File: config.mk
export PLATFORM = ihp-sg13g2
export DESIGN_NAME = vram_console_writer
export DESIGN_NICKNAME = d
export VERILOG_FILES = /design/src/rtl/vram_console_pkg.sv /design/src/rtl/vram_console_writer_cursor.sv /design/src/rtl/vram_console_writer.sv
export SDC_FILE = /design/constraint.sdc
export NUM_CORES = 1
export LEC_CHECK = 0
export ABC_AREA = 1
export BUFFER_PORTS_ARGS = -buffer_cell sg13g2_buf_2
export CAP_MARGIN = 25
export CORE_ASPECT_RATIO = 1.1
export CORE_UTILIZATION = 35
export DETAILED_ROUTE_END_ITERATION = 10
export GPL_TIMING_DRIVEN = 0
export PLACE_DENSITY = 0.58
export SETUP_SLACK_MARGIN = 0.4
export SLEW_MARGIN = 20
export SYNTH_ARGS = -nofsm -noshare
export SYNTH_HDL_FRONTEND = slang
export SYNTH_SLANG_ARGS = --single-unit
File: constraint.sdc
create_clock -name MEMORY_CLK -period 5 [get_ports MEMORY_CLK]
set_clock_uncertainty 0.2 [all_clocks]
set_input_delay 1 -clock MEMORY_CLK [delete_from_list [all_inputs] [get_ports MEMORY_CLK]]
set_output_delay 1 -clock MEMORY_CLK [all_outputs]
set_load 0.03 [all_outputs]
File: src/rtl/vram_console_pkg.sv
// Shared definitions for the VRAM text console writer.
//   - default screen geometry (COLS_DEF x ROWS_DEF) and VRAM depth
//   - control-code constants recognised in the character stream
//   - FSM state enum and the cursor operation enum
//   - cell_addr(): linear VRAM address of a (row, col) text cell
package vram_console_pkg;

  localparam int COLS_DEF   = 60;
  localparam int ROWS_DEF   = 17;
  localparam int VRAM_DEPTH = 1024;

  localparam logic [7:0] CH_BS = 8'h08;
  localparam logic [7:0] CH_LF = 8'h0A;
  localparam logic [7:0] CH_FF = 8'h0C;
  localparam logic [7:0] CH_CR = 8'h0D;

  typedef enum logic [1:0] {
    ST_CLEAR,
    ST_IDLE,
    ST_WRITE,
    ST_LINECLR
  } state_e;

  typedef enum logic [2:0] {
    OP_NONE,
    OP_ADV,   // printable byte written: step right, wrap to next row
    OP_CR,
    OP_LF,
    OP_BS,
    OP_HOME
  } cur_op_e;

  // Row-major cell address; the screen always fits inside 1024 bytes.
  function automatic logic [9:0] cell_addr(input logic [4:0] row,
                                           input logic [5:0] col,
                                           input int         cols);
    return 10'(int'(row) * cols + int'(col));
  endfunction

endpackage

File: src/rtl/vram_console_writer_cursor.sv
// console_cursor: purely combinational cursor arithmetic.
//   op            : operation applied this cycle (OP_NONE keeps position)
//   col / row     : current cursor
//   nxt_col / nxt_row : cursor after the operation
// Column advance wraps into the next row; the row wraps ROWS-1 -> 0.
// Backspace at column 0 leaves the cursor untouched.
module console_cursor
  import vram_console_pkg::*;
#(
  parameter int COLS = COLS_DEF,
  parameter int ROWS = ROWS_DEF
) (
  input  cur_op_e    op,
  input  logic [5:0] col,
  input  logic [4:0] row,
  output logic [5:0] nxt_col,
  output logic [4:0] nxt_row
);

  localparam logic [5:0] COL_LAST = 6'(COLS - 1);
  localparam logic [4:0] ROW_LAST = 5'(ROWS - 1);

  logic [4:0] row_inc;

  always_comb begin
    row_inc = (row == ROW_LAST) ? 5'd0 : row + 5'd1;
    nxt_col = col;
    nxt_row = row;
    case (op)
      OP_ADV: begin
        if (col == COL_LAST) begin
          nxt_col = 6'd0;
          nxt_row = row_inc;
        end else begin
          nxt_col = col + 6'd1;
        end
      end
      OP_CR:   nxt_col = 6'd0;
      OP_LF: begin
        nxt_col = 6'd0;
        nxt_row = row_inc;
      end
      OP_BS:   if (col != 6'd0) nxt_col = col - 6'd1;
      OP_HOME: begin
        nxt_col = 6'd0;
        nxt_row = 5'd0;
      end
      default: ;
    endcase
  end

endmodule

File: src/rtl/vram_console_writer.sv
// vram_console_writer: turns a byte stream into writes on a 1024x8 text VRAM.
//   MEMORY_CLK, rst_n (async, active low)
//   in_valid/in_data/in_ready : character stream, accepted only in IDLE
//   v_ada/v_cea/v_din         : registered VRAM write port, one byte per pulse
//   busy                      : full-screen or line clear in progress
//   cursor_col/cursor_row     : current text cursor
// Control codes: BS 0x08, LF 0x0A, FF 0x0C (full clear), CR 0x0D.
// Optional feature: define VRAM_LINE_CLEAR_EN to blank every row the cursor
// moves onto (LINECLR state). Without it, new rows keep their old content.
module vram_console_writer
  import vram_console_pkg::*;
#(
  parameter int         COLS       = COLS_DEF,
  parameter int         ROWS       = ROWS_DEF,
  parameter logic [7:0] CLEAR_CHAR = 8'h20
) (
  input  logic       MEMORY_CLK,
  input  logic       rst_n,
  input  logic       in_valid,
  input  logic [7:0] in_data,
  output logic       in_ready,
  output logic [9:0] v_ada,
  output logic       v_cea,
  output logic [7:0] v_din,
  output logic       busy,
  output logic [5:0] cursor_col,
  output logic [4:0] cursor_row
);

  localparam logic [9:0] LAST_ADDR = 10'(VRAM_DEPTH - 1);

  state_e     state_q, state_d;
  logic [5:0] col_q, col_d;
  logic [4:0] row_q, row_d;
  logic [9:0] v_ada_q, v_ada_d;
  logic       v_cea_q, v_cea_d;
  logic [7:0] v_din_q, v_din_d;
`ifdef VRAM_LINE_CLEAR_EN
  // Set when a printable byte wrapped the cursor onto a new row; the line
  // clear then follows the character write.
  logic       lc_pend_q, lc_pend_d;
`endif

  cur_op_e    op;
  logic [5:0] nxt_col;
  logic [4:0] nxt_row;

  console_cursor #(.COLS(COLS), .ROWS(ROWS)) u_cursor (
    .op      (op),
    .col     (col_q),
    .row     (row_q),
    .nxt_col (nxt_col),
    .nxt_row (nxt_row)
  );

  always_ff @(posedge MEMORY_CLK or negedge rst_n) begin
    if (!rst_n) begin
      state_q   <= ST_CLEAR;
      col_q     <= 6'd0;
      row_q     <= 5'd0;
      v_ada_q   <= 10'd0;
      v_cea_q   <= 1'b0;
      v_din_q   <= 8'd0;
`ifdef VRAM_LINE_CLEAR_EN
      lc_pend_q <= 1'b0;
`endif
    end else begin
      state_q   <= state_d;
      col_q     <= col_d;
      row_q     <= row_d;
      v_ada_q   <= v_ada_d;
      v_cea_q   <= v_cea_d;
      v_din_q   <= v_din_d;
`ifdef VRAM_LINE_CLEAR_EN
      lc_pend_q <= lc_pend_d;
`endif
    end
  end

  // VRAM outputs are registered: a write decided on edge N is on the port
  // for the whole cycle after N. Clears therefore run in a state whose
  // every cycle carries one write, and leave the moment the last address
  // is on the bus.
  always_comb begin
    state_d   = state_q;
    op        = OP_NONE;
    v_cea_d   = 1'b0;
    v_ada_d   = v_ada_q;
    v_din_d   = v_din_q;
`ifdef VRAM_LINE_CLEAR_EN
    lc_pend_d = lc_pend_q;
`endif
    case (state_q)
      ST_CLEAR: begin
        if (v_cea_q && v_ada_q == LAST_ADDR) begin
          state_d = ST_IDLE;
        end else begin
          // No write on the bus yet means the sweep starts (after reset).
          v_cea_d = 1'b1;
          v_ada_d = v_cea_q ? v_ada_q + 10'd1 : 10'd0;
          v_din_d = CLEAR_CHAR;
        end
      end
      ST_IDLE: begin
        if (in_valid) begin
          case (in_data)
            CH_CR: op = OP_CR;
            CH_LF: begin
              op = OP_LF;
`ifdef VRAM_LINE_CLEAR_EN
              state_d = ST_LINECLR;
              v_cea_d = 1'b1;
              v_ada_d = cell_addr(nxt_row, 6'd0, COLS);
              v_din_d = CLEAR_CHAR;
`endif
            end
            CH_BS: begin
              if (col_q != 6'd0) begin
                op      = OP_BS;
                state_d = ST_WRITE;
                v_cea_d = 1'b1;
                v_ada_d = cell_addr(row_q, nxt_col, COLS);
                v_din_d = CLEAR_CHAR;
              end
            end
            CH_FF: begin
              // First clear write goes out alongside the FF acceptance.
              op      = OP_HOME;
              state_d = ST_CLEAR;
              v_cea_d = 1'b1;
              v_ada_d = 10'd0;
              v_din_d = CLEAR_CHAR;
            end
            default: begin
              op      = OP_ADV;
              state_d = ST_WRITE;
              v_cea_d = 1'b1;
              v_ada_d = cell_addr(row_q, col_q, COLS);
              v_din_d = in_data;
`ifdef VRAM_LINE_CLEAR_EN
              lc_pend_d = (nxt_row != row_q);
`endif
            end
          endcase
        end
      end
      ST_WRITE: begin
`ifdef VRAM_LINE_CLEAR_EN
        if (lc_pend_q) begin
          // Cursor already sits on the new row.
          lc_pend_d = 1'b0;
          state_d   = ST_LINECLR;
          v_cea_d   = 1'b1;
          v_ada_d   = cell_addr(row_q, 6'd0, COLS);
          v_din_d   = CLEAR_CHAR;
        end else begin
          state_d = ST_IDLE;
        end
`else
        state_d = ST_IDLE;
`endif
      end
      ST_LINECLR: begin
`ifdef VRAM_LINE_CLEAR_EN
        if (v_ada_q == cell_addr(row_q, 6'(COLS - 1), COLS)) begin
          state_d = ST_IDLE;
        end else begin
          v_cea_d = 1'b1;
          v_ada_d = v_ada_q + 10'd1;
        end
`else
        state_d = ST_IDLE;
`endif
      end
      default: state_d = ST_CLEAR;
    endcase
    col_d = nxt_col;
    row_d = nxt_row;
  end

  assign in_ready   = (state_q == ST_IDLE);
  assign busy       = (state_q == ST_CLEAR) || (state_q == ST_LINECLR);
  assign v_ada      = v_ada_q;
  assign v_cea      = v_cea_q;
  assign v_din      = v_din_q;
  assign cursor_col = col_q;
  assign cursor_row = row_q;

endmodule

## Word-level counts from Yosys, hierarchy flattened

Cells that the tools add are included.

| storage, ports and cells | value |
|---|---|
| memories kept | 0 |
| flip-flop bits (word level) | 32 |
| output and inout bits | 32 |
| bits in writable memories | 0 |
| logic and storage cells | 77 |
| latch bits | 0 |
| ROM bits | 0 |

| operators by class | value |
|---|---|
| multiplexer cells | 31 |
| equal/unequal tests | 21 |
| divide/modulo/power cells | 0 |
| $mul | 1 |
| reductions and logical operators | 12 |
| bitwise logic cells | 0 |
| order comparisons | 0 |
| add/sub/neg operators | 6 |
| shifts and indexed selects | 0 |

Operator list:

| operator | count |
|---|---|
| 10-bit two-way mux | 4 |
| 8-bit by 4-bit equality test with 1-bit output (second input constant) | 4 |
| 10-bit case mux with 3 select lines | 1 |
| 8-bit two-way mux | 3 |
| 8-bit case mux with 3 select lines | 1 |
| 10-bit case mux with 2 select lines | 1 |
| 6-bit case mux with 3 select lines | 1 |
| 8-bit case mux with 2 select lines | 1 |
| 5-bit case mux with 3 select lines | 1 |
| 6-bit two-way mux | 2 |
| 2-bit case mux with 3 select lines | 2 |
| 3-bit case mux with 4 select lines | 1 |
| 10-bit by 1-bit adder with 10-bit output (second input constant) | 1 |
| 10-bit by 6-bit adder with 10-bit output | 1 |
| 10-bit by 7-bit adder with 10-bit output | 1 |
| 10-bit equality test (second input constant) | 1 |
| 5-bit two-way mux | 2 |
| 3-bit two-way mux | 3 |
| 5-bit by 4-bit multiplier with 8-bit output (second input constant) | 1 |
| 2-bit != test (second input constant) | 4 |
| 6-bit by 1-bit adder with 6-bit output (second input constant) | 1 |
| 3-bit by 2-bit equality test with 1-bit output (second input constant) | 2 |
| 3-bit equality test (second input constant) | 2 |
| 6-bit equality test (second input constant) | 1 |
| 22 further kinds | 29 |

## Depth between registers and ports, before layout

Gate-level depths: netlist of run 1.

| depth | value |
|---|---|
| depth in word-level cells | 13 |
| depth in mapped cells | 22 |
| gate-level depth less buffers | 22 |

## By module

A second synthesis of run 1 with hierarchy kept.

| unflattened totals | value |
|---|---|
| cell total of the unflattened synthesis | 417 |
| area, all modules | 4864.2 µm² |

By module, submodules not included:

| module | cells an instance | instances | area an instance (µm²) |
|---|---|---|---|
| vram_console_writer | 321 | 1 | 4058.7 |
| console_cursor | 96 | 1 | 805.6 |

## Worst setup path before layout of run 1

No wires, ideal clock.

| timing | value |
|---|---|
| path type | input to register |
| start point | input port in_data[7] |
| end point | register v_ada_q[9], in the netlist v_ada[9] |
| path buffers | 0 |
| path slack | 2294 ps |
| cell stages on the path | 19 |
| arrival | 2384 ps |
| required time | 4678 ps |
| cell sequence | nand2b_1 -> nand2b_1 -> nor2_2 -> nand3_1 -> nand3_1 -> nor2b_2 -> nand2_2 -> nand3_1 -> nand2_1 -> nor2b_2 -> inv_2 -> nand2_2 -> nand2_1 -> nand2_1 -> nand4_1 -> nand2_1 -> nand2_1 -> nand2_1 -> a21oi_2 |

| between the ends | value |
|---|---|
| word-level cells in the longest chain between the ends | 12 |
| elaborated cells between the ends (all ways) | 23 |

RTL lines:

| item | line | RTL |
|---|---|---|
| from (decl) | vram_console_writer.sv:20 | `input logic [7:0] in_data,` |
| 8-bit by 4-bit equality test with 1-bit output | vram_console_writer.sv:106 | `case (in_data)` |
| 3-bit case mux with 4 select lines | vram_console_writer.sv:106 |  |
| 3-bit two-way mux | vram_console_writer.sv:105 | `if (in_valid) begin` |
| 3-bit two-way mux | vram_console_writer.sv:93 | `case (state_q)` |
| 3-bit by 2-bit equality test with 1-bit output / 3-bit equality test (equally long branches) | vram_console_writer_cursor.sv:29 | `case (op)` |
| 3-bit OR reduction (no source line) | -- |  |
| 6-bit case mux with 3 select lines | vram_console_writer_cursor.sv:29 |  |
| 10-bit by 7-bit adder with 10-bit output | vram_console_pkg.sv:37 | `return 10'(int'(row) * cols + int'(col));` |
| 10-bit two-way mux | vram_console_writer.sv:118 | `if (col_q != 6'd0) begin` |
| 10-bit case mux with 3 select lines | vram_console_writer.sv:106 |  |
| 10-bit two-way mux | vram_console_writer.sv:105 |  |
| 10-bit case mux with 2 select lines | vram_console_writer.sv:93 |  |
| to (signal assigned) | vram_console_writer.sv:71 | `v_ada_q <= v_ada_d;` |
| to (decl) | vram_console_writer.sv:35 | `logic [9:0] v_ada_q, v_ada_d;` |

Parallel ways exist; a longest one is shown, timed or not. The select of a mux whose other input is x is not followed.
A chain may end at the register's enable or synchronous reset.

## Final worst setup path of run 1

Ends and elaborated chain as after synthesis.

==> flow_summary.ini, run 1 <==
[outcome]
status = finished clean

[setup_path]
arrival_ps = 2870
cp.required_ps = 4900
r2r_setup_slack_ps = 2560
path_class = in2reg
worstReg2RegStart = v_ada[0]
worstRegToRegCells = 22
crit_fanout = 6
cp-start-kind = input pin
regToRegEndpoint = v_ada[3]
worstSetupEndpointType = flop

[global_route]
antenna_found_initial = 0
grt_pass1_vias = 2592
grt_overflow_total = 0
track_usage_pct = 6.18
grt_first_pass_wirelength_um = 15900
grt_max_degree = 9

[timing]
tightest_slew_ps = 297
rsz0062_at_grt = no
setup_viol = 0
min_period_ps = 2970
drv_fanout = 0
hold_viol_final = 0
maxSlewViolCount = 0
slew-limit-headroom_pct = 88.1
min_period_over_period_pct = 59.4
setup_tns_ps = 0
max_freq_ghz = 0.337

[worst_hold_path]
holdPathEnd = v_din[3]
hp-class = reg2reg
worstHoldStart = v_din[3]
hold_depth = 2

[drt]
antenna_left = 0
avgRoutedWirePerCell_um = 22.4
metal3RoutedLength_um = 4380
drt_pass1_iterations = 5
wl_metal2_um = 5310
metal4WireLength_um = 158
viasPerCell = 5.86
routed_wl_um = 9860
vias = 2583
drc = 0
drt_first_iter_violations = 122

[floorplan]
row_count = 31
taps = 0
io_pins = 43
fp.dieW_um = 145
initial_core_util_pct = 36.2
core-area_um2 = 12800
die_area_um2 = 22500
die_h_um = 156

[clock_network]
cts_hold_buf = 0
path_clk_slew_ps = 40
htree_num_levels = 3
clock_sinks = 32
cts_buffer_depth = 2
cts_tree = done
postCtsResizedCells = 0
root_buffer = buf_4
clk_latency_ps = 220
cts_buffers = 9
cts_setup_buffers = 0

[cells_and_area]
regArea_um2 = 1570
final_layout_size_suffix_gt1_share_pct = 19.5
finalInstanceArea_um2 = 5200
post-route-util_pct = 40.7
finalNetCount = 454
syn_to_final_growth_pct = 12.5
filler_cell_count = 872
antenna_cells = 0
multi_input_area_um2 = 2660

[synth]
postSynthCellCount = 381
ys_warn_count = 1
synth-seq-cells = 32
syn_area_um2 = 4620
ys_types = 28
syn_nets = 392
syn_area_per_cell_um2 = 12.1
seq_area_frac_synth_pct = 33.9

[place]
place_area_um2 = 5070
port_buffers = 42
hpwl_um = 8070
gp_congestion = 0.469

[flow_run]
maxCapViolations = 0
==> area by class of cell <==
type / count / share of cell area [%]
buffer: 4 / 0.977
clock buffer: 9 / 2.51
inverter: 60 / 6.56
multi-input combinational: 285 / 51.2
sequential: 32 / 30.1
timing repair buffer: 51 / 8.58
==> how the worst max path moves through the flow <==
stage	cells past startpoint	to	start
floorplan	19	v_ada[9]	in_data[7]
global placement	20	v_ada[9]	in_data[7]
detailed placement	20	v_ada[9]	in_data[7]
CTS	20	v_ada[9]	in_data[7]
global route	20	v_ada[9]	in_data[6]
finish	20	v_ada[9]	in_data[7]
==> cells in the mapped netlist (all sizes together) <==
library cell,instances,area (um^2)
a21o,5,63.5
a21oi,29,285
a221oi,2,29.0
a22oi,11,119
and2,2,18.1
and3,2,25.4
buf,4,50.8
dfrbpq,32,1570
inv,60,341
nand2,65,504
nand2b,11,99.8
nand3,29,263
nand3b,1,12.7
nand4,4,43.5
nor2,50,388
nor2b,13,140
nor3,22,214
o21ai,20,181
xnor2,15,218
xor2,4,58.1
==> state kept, by name (all words and copies together), names as in the netlist <==
signal and count:
cursor_col 6, state_q 2, v_ada 10, v_cea 1, v_din 8, cursor_row 5
==> per-layer routing <==
layer,up-vias,share of wire [%],global-route usage (%)
Metal1,1387,-,-
Metal2,1161,54,15.7
Metal3,33,44,9.81
Metal4,2,1.6,0
Metal5,-,0.061,0
==> critical path: stages <==
cell	delay [ps]
buf_2	60
nand2b_1	110
nand2b_1	140
nor2_2	120
nand3_1	290
nand3_1	190
nor2b_2	80
nand2_2	50
nand3_1	70
nand2_1	70
nor2b_2	130
inv_2	50
nand2_2	30
nand2_1	50
nand2_1	50
nand4_1	130
nand2_1	70
nand2_1	50
nand2_1	50
a21oi_2	60
==> per-stage QoR <==
step,hold WS [ps],cells,worst slack (ps)
floorplan,167,381,2290
global placement,87.9,423,1810
detailed placement,90.4,432,1800
CTS,102,441,2030
global route,121,441,1760
finish,97.5,441,2030
==> layout by cell type, fill, tap and decap left out, types with 10 or more instances in the layout <==
| master | instances |
|---|---|
| a22oi_1 | 11 |
| o21ai_1 | 20 |
| nand2_1 | 56 |
| dfrbpq_1 | 32 |
| inv_1 | 56 |
| xnor2_1 | 15 |
| buf_4 | 12 |
| nand2b_1 | 11 |
| nor2_1 | 43 |
| buf_1 | 10 |
| buf_2 | 42 |
| a21oi_1 | 25 |
| nor3_1 | 20 |
| nand3_1 | 29 |
==> cells by family after synthesis <==
logic type	after synthesis	share of synthesized area, %
AND/OR/NAND/NOR	199	37.0
AO/OA/AOI/OAI	67	14.7
buffers and inverters	64	8.48
flip-flops	32	33.9
XOR/XNOR	19	5.97
Power of run 1 is not shown: default switching activity piles up to over one toggle a cycle in this logic, so the estimate is an artifact.
==> run 2: changes to the inputs <==
--- a/config.mk
+++ b/config.mk
@@ -12,7 +12,7 @@
 export CORE_UTILIZATION = 35
 export DETAILED_ROUTE_END_ITERATION = 10
 export GPL_TIMING_DRIVEN = 0
-export PLACE_DENSITY = 0.58
+export PLACE_DENSITY = 0.6
 export SETUP_SLACK_MARGIN = 0.4
 export SLEW_MARGIN = 20
 export SYNTH_ARGS = -nofsm -noshare
==> constraint.sdc (replaced) <==
create_clock -name MEMORY_CLK -period 2.5 [get_ports MEMORY_CLK]
set_clock_uncertainty 0.2 [all_clocks]
set_input_delay 0.5 -clock MEMORY_CLK [delete_from_list [all_inputs] [get_ports MEMORY_CLK]]
set_output_delay 0.5 -clock MEMORY_CLK [all_outputs]
set_load 0.03 [all_outputs]
==> flow_summary.ini, run 2 (synthesis gave the netlist of run 1 again) <==
[floorplan]
die_h_um = 156
io_pins = 43
die_area_um2 = 22500
fp.dieW_um = 145
taps = 0
row_count = 31
initial_core_util_pct = 36.2
core-area_um2 = 12800

[cells_and_area]
final_cell_mix = buf_1 (75), inv_1 (48), buf_2 (45)
finalNetCount = 533
syn_to_final_growth_pct = 35.6
post-route-util_pct = 49.1
final_layout_size_suffix_gt1_share_pct = 28.8
final_common_cell = buf_1
largest_reg_flops = 10
antenna_cells = 0
finalNonFillerCells = 520

[timing]
drv_fanout = 0
setup_viol = 0
hold_viol_final = 0
setup_tns_ps = 0
rsz0062_at_grt = yes
whs_ps = 99.9
max_freq_ghz = 0.437
slew-limit-headroom_pct = 89.8
min_period_ps = 2290
maxSlewViolCount = 0
min_period_over_period_pct = 91.5
tightest_slew_ps = 257

[drt]
drc = 0
antenna_left = 0
vias = 3050
drt_pass1_iterations = 5
routed_wl_um = 11700
viasPerCell = 5.87
drt_first_iter_violations = 266
avgRoutedWirePerCell_um = 22.5

[global_route]
antenna_found_initial = 0
grt_max_degree = 9
grt_overflow_total = 0
grt_pass1_vias = 2971
grt_first_pass_wirelength_um = 18500
track_usage_pct = 7.18

[clock_network]
root_buffer = buf_4
cts_buffer_depth = 2
path_clk_slew_ps = 40
clock_sinks = 32
htree_num_levels = 3
clk_latency_ps = 220
cts_tree = done
cts_hold_buf = 0
cts_buffers = 9

[setup_path]
arrival_ps = 2190
worstSetupEndpointType = flop
cp.required_ps = 2400
r2r_setup_slack_ps = 250
crit_fanout = 4
path_class = in2reg
worstRegToRegCells = 21
cp-start-kind = input pin

[place]
port_buffers = 42
gp_congestion = 0.481
hpwl_um = 8080
dp_cells = 432

[worst_hold_path]
hold_depth = 2
hp-class = reg2reg

[outcome]
status = finished clean

[flow_run]
maxCapViolations = 0
[run 2: changes by cell type in the layout (fill, tap and decap cells not counted), moves of 6 or more]
cell / before / now
a21oi_1: 25 / 19
a21oi_2: 4 / 10
buf_1: 10 / 75
buf_8: 0 / 8
dfrbpq_1: 32 / 24
dfrbpq_2: 0 / 8
inv_1: 56 / 48
inv_2: 2 / 9
nand2_1: 56 / 44
nand2_2: 9 / 21
nor2_1: 43 / 32
nor2_2: 7 / 18
[run 2: final timing paths]
kind | start | end
min in group asynchronous | rst_n | cursor_col[2]
hold reg to reg | v_din[3] | v_din[3]
hold / removal | v_din[3] | v_din[3]
setup / recovery | in_data[7] | v_ada[9]
setup reg to reg | cursor_col[2] | v_ada[9]
max in group asynchronous | rst_n | cursor_col[1]
[run 2: area by class of cell]
| class | instances | area [um^2] |
|---|---|---|
| flip-flops and latches | 32 | 1580 |
| inverters | 60 | 359 |
| plain buffers | 4 | 99.8 |
| repair buffers | 130 | 1280 |
| clock buffers | 9 | 131 |
| fillers | 758 | 6500 |
| multi-input cells | 285 | 2810 |
[run 2: stage by stage]
step / setup WS [ps] / cell area [um^2]
after CTS: 342 / 5890
after detailed placement: -203 / 5100
after global routing: 97.7 / 6270
after global placement: -178 / 5040
after floorplan: 300 / 4660
final: 212 / 6270
[run 2: timing repair]
action | 4_1_cts | 5_1_grt
gates resized for setup | 39 | 36
pin swaps | 23 | 17
setup buffers | 70 | 9
setup endpoints to repair | 19 | 25
[run 2: metal layers]
| layer | GRT usage [%] | routed length (um) | up-vias |
|---|---|---|---|
| Metal5 | 0 | 14 | - |
| Metal4 | 0.418 | 824 | 2 |
| Metal3 | 9.84 | 4600 | 137 |
| Metal2 | 19.9 | 6280 | 1354 |
| Metal1 | - | - | 1557 |
[run 2: worst max-delay path: stages]
cell and delay, ps:
buf_16 60, nand2b_2 110, nor2_2 90, nand3_1 140, buf_2 130, buf_8 80, o21ai_1 140, a21oi_2 60
a21oi_2 90, xor2_1 140, buf_1 100, nor2b_2 110, nor2b_2 50, nor3_2 100, nand3_1 120, nand2_2 60
nand2_2 50, a21oi_2 60
Power of run 2 is left out for the same reason.
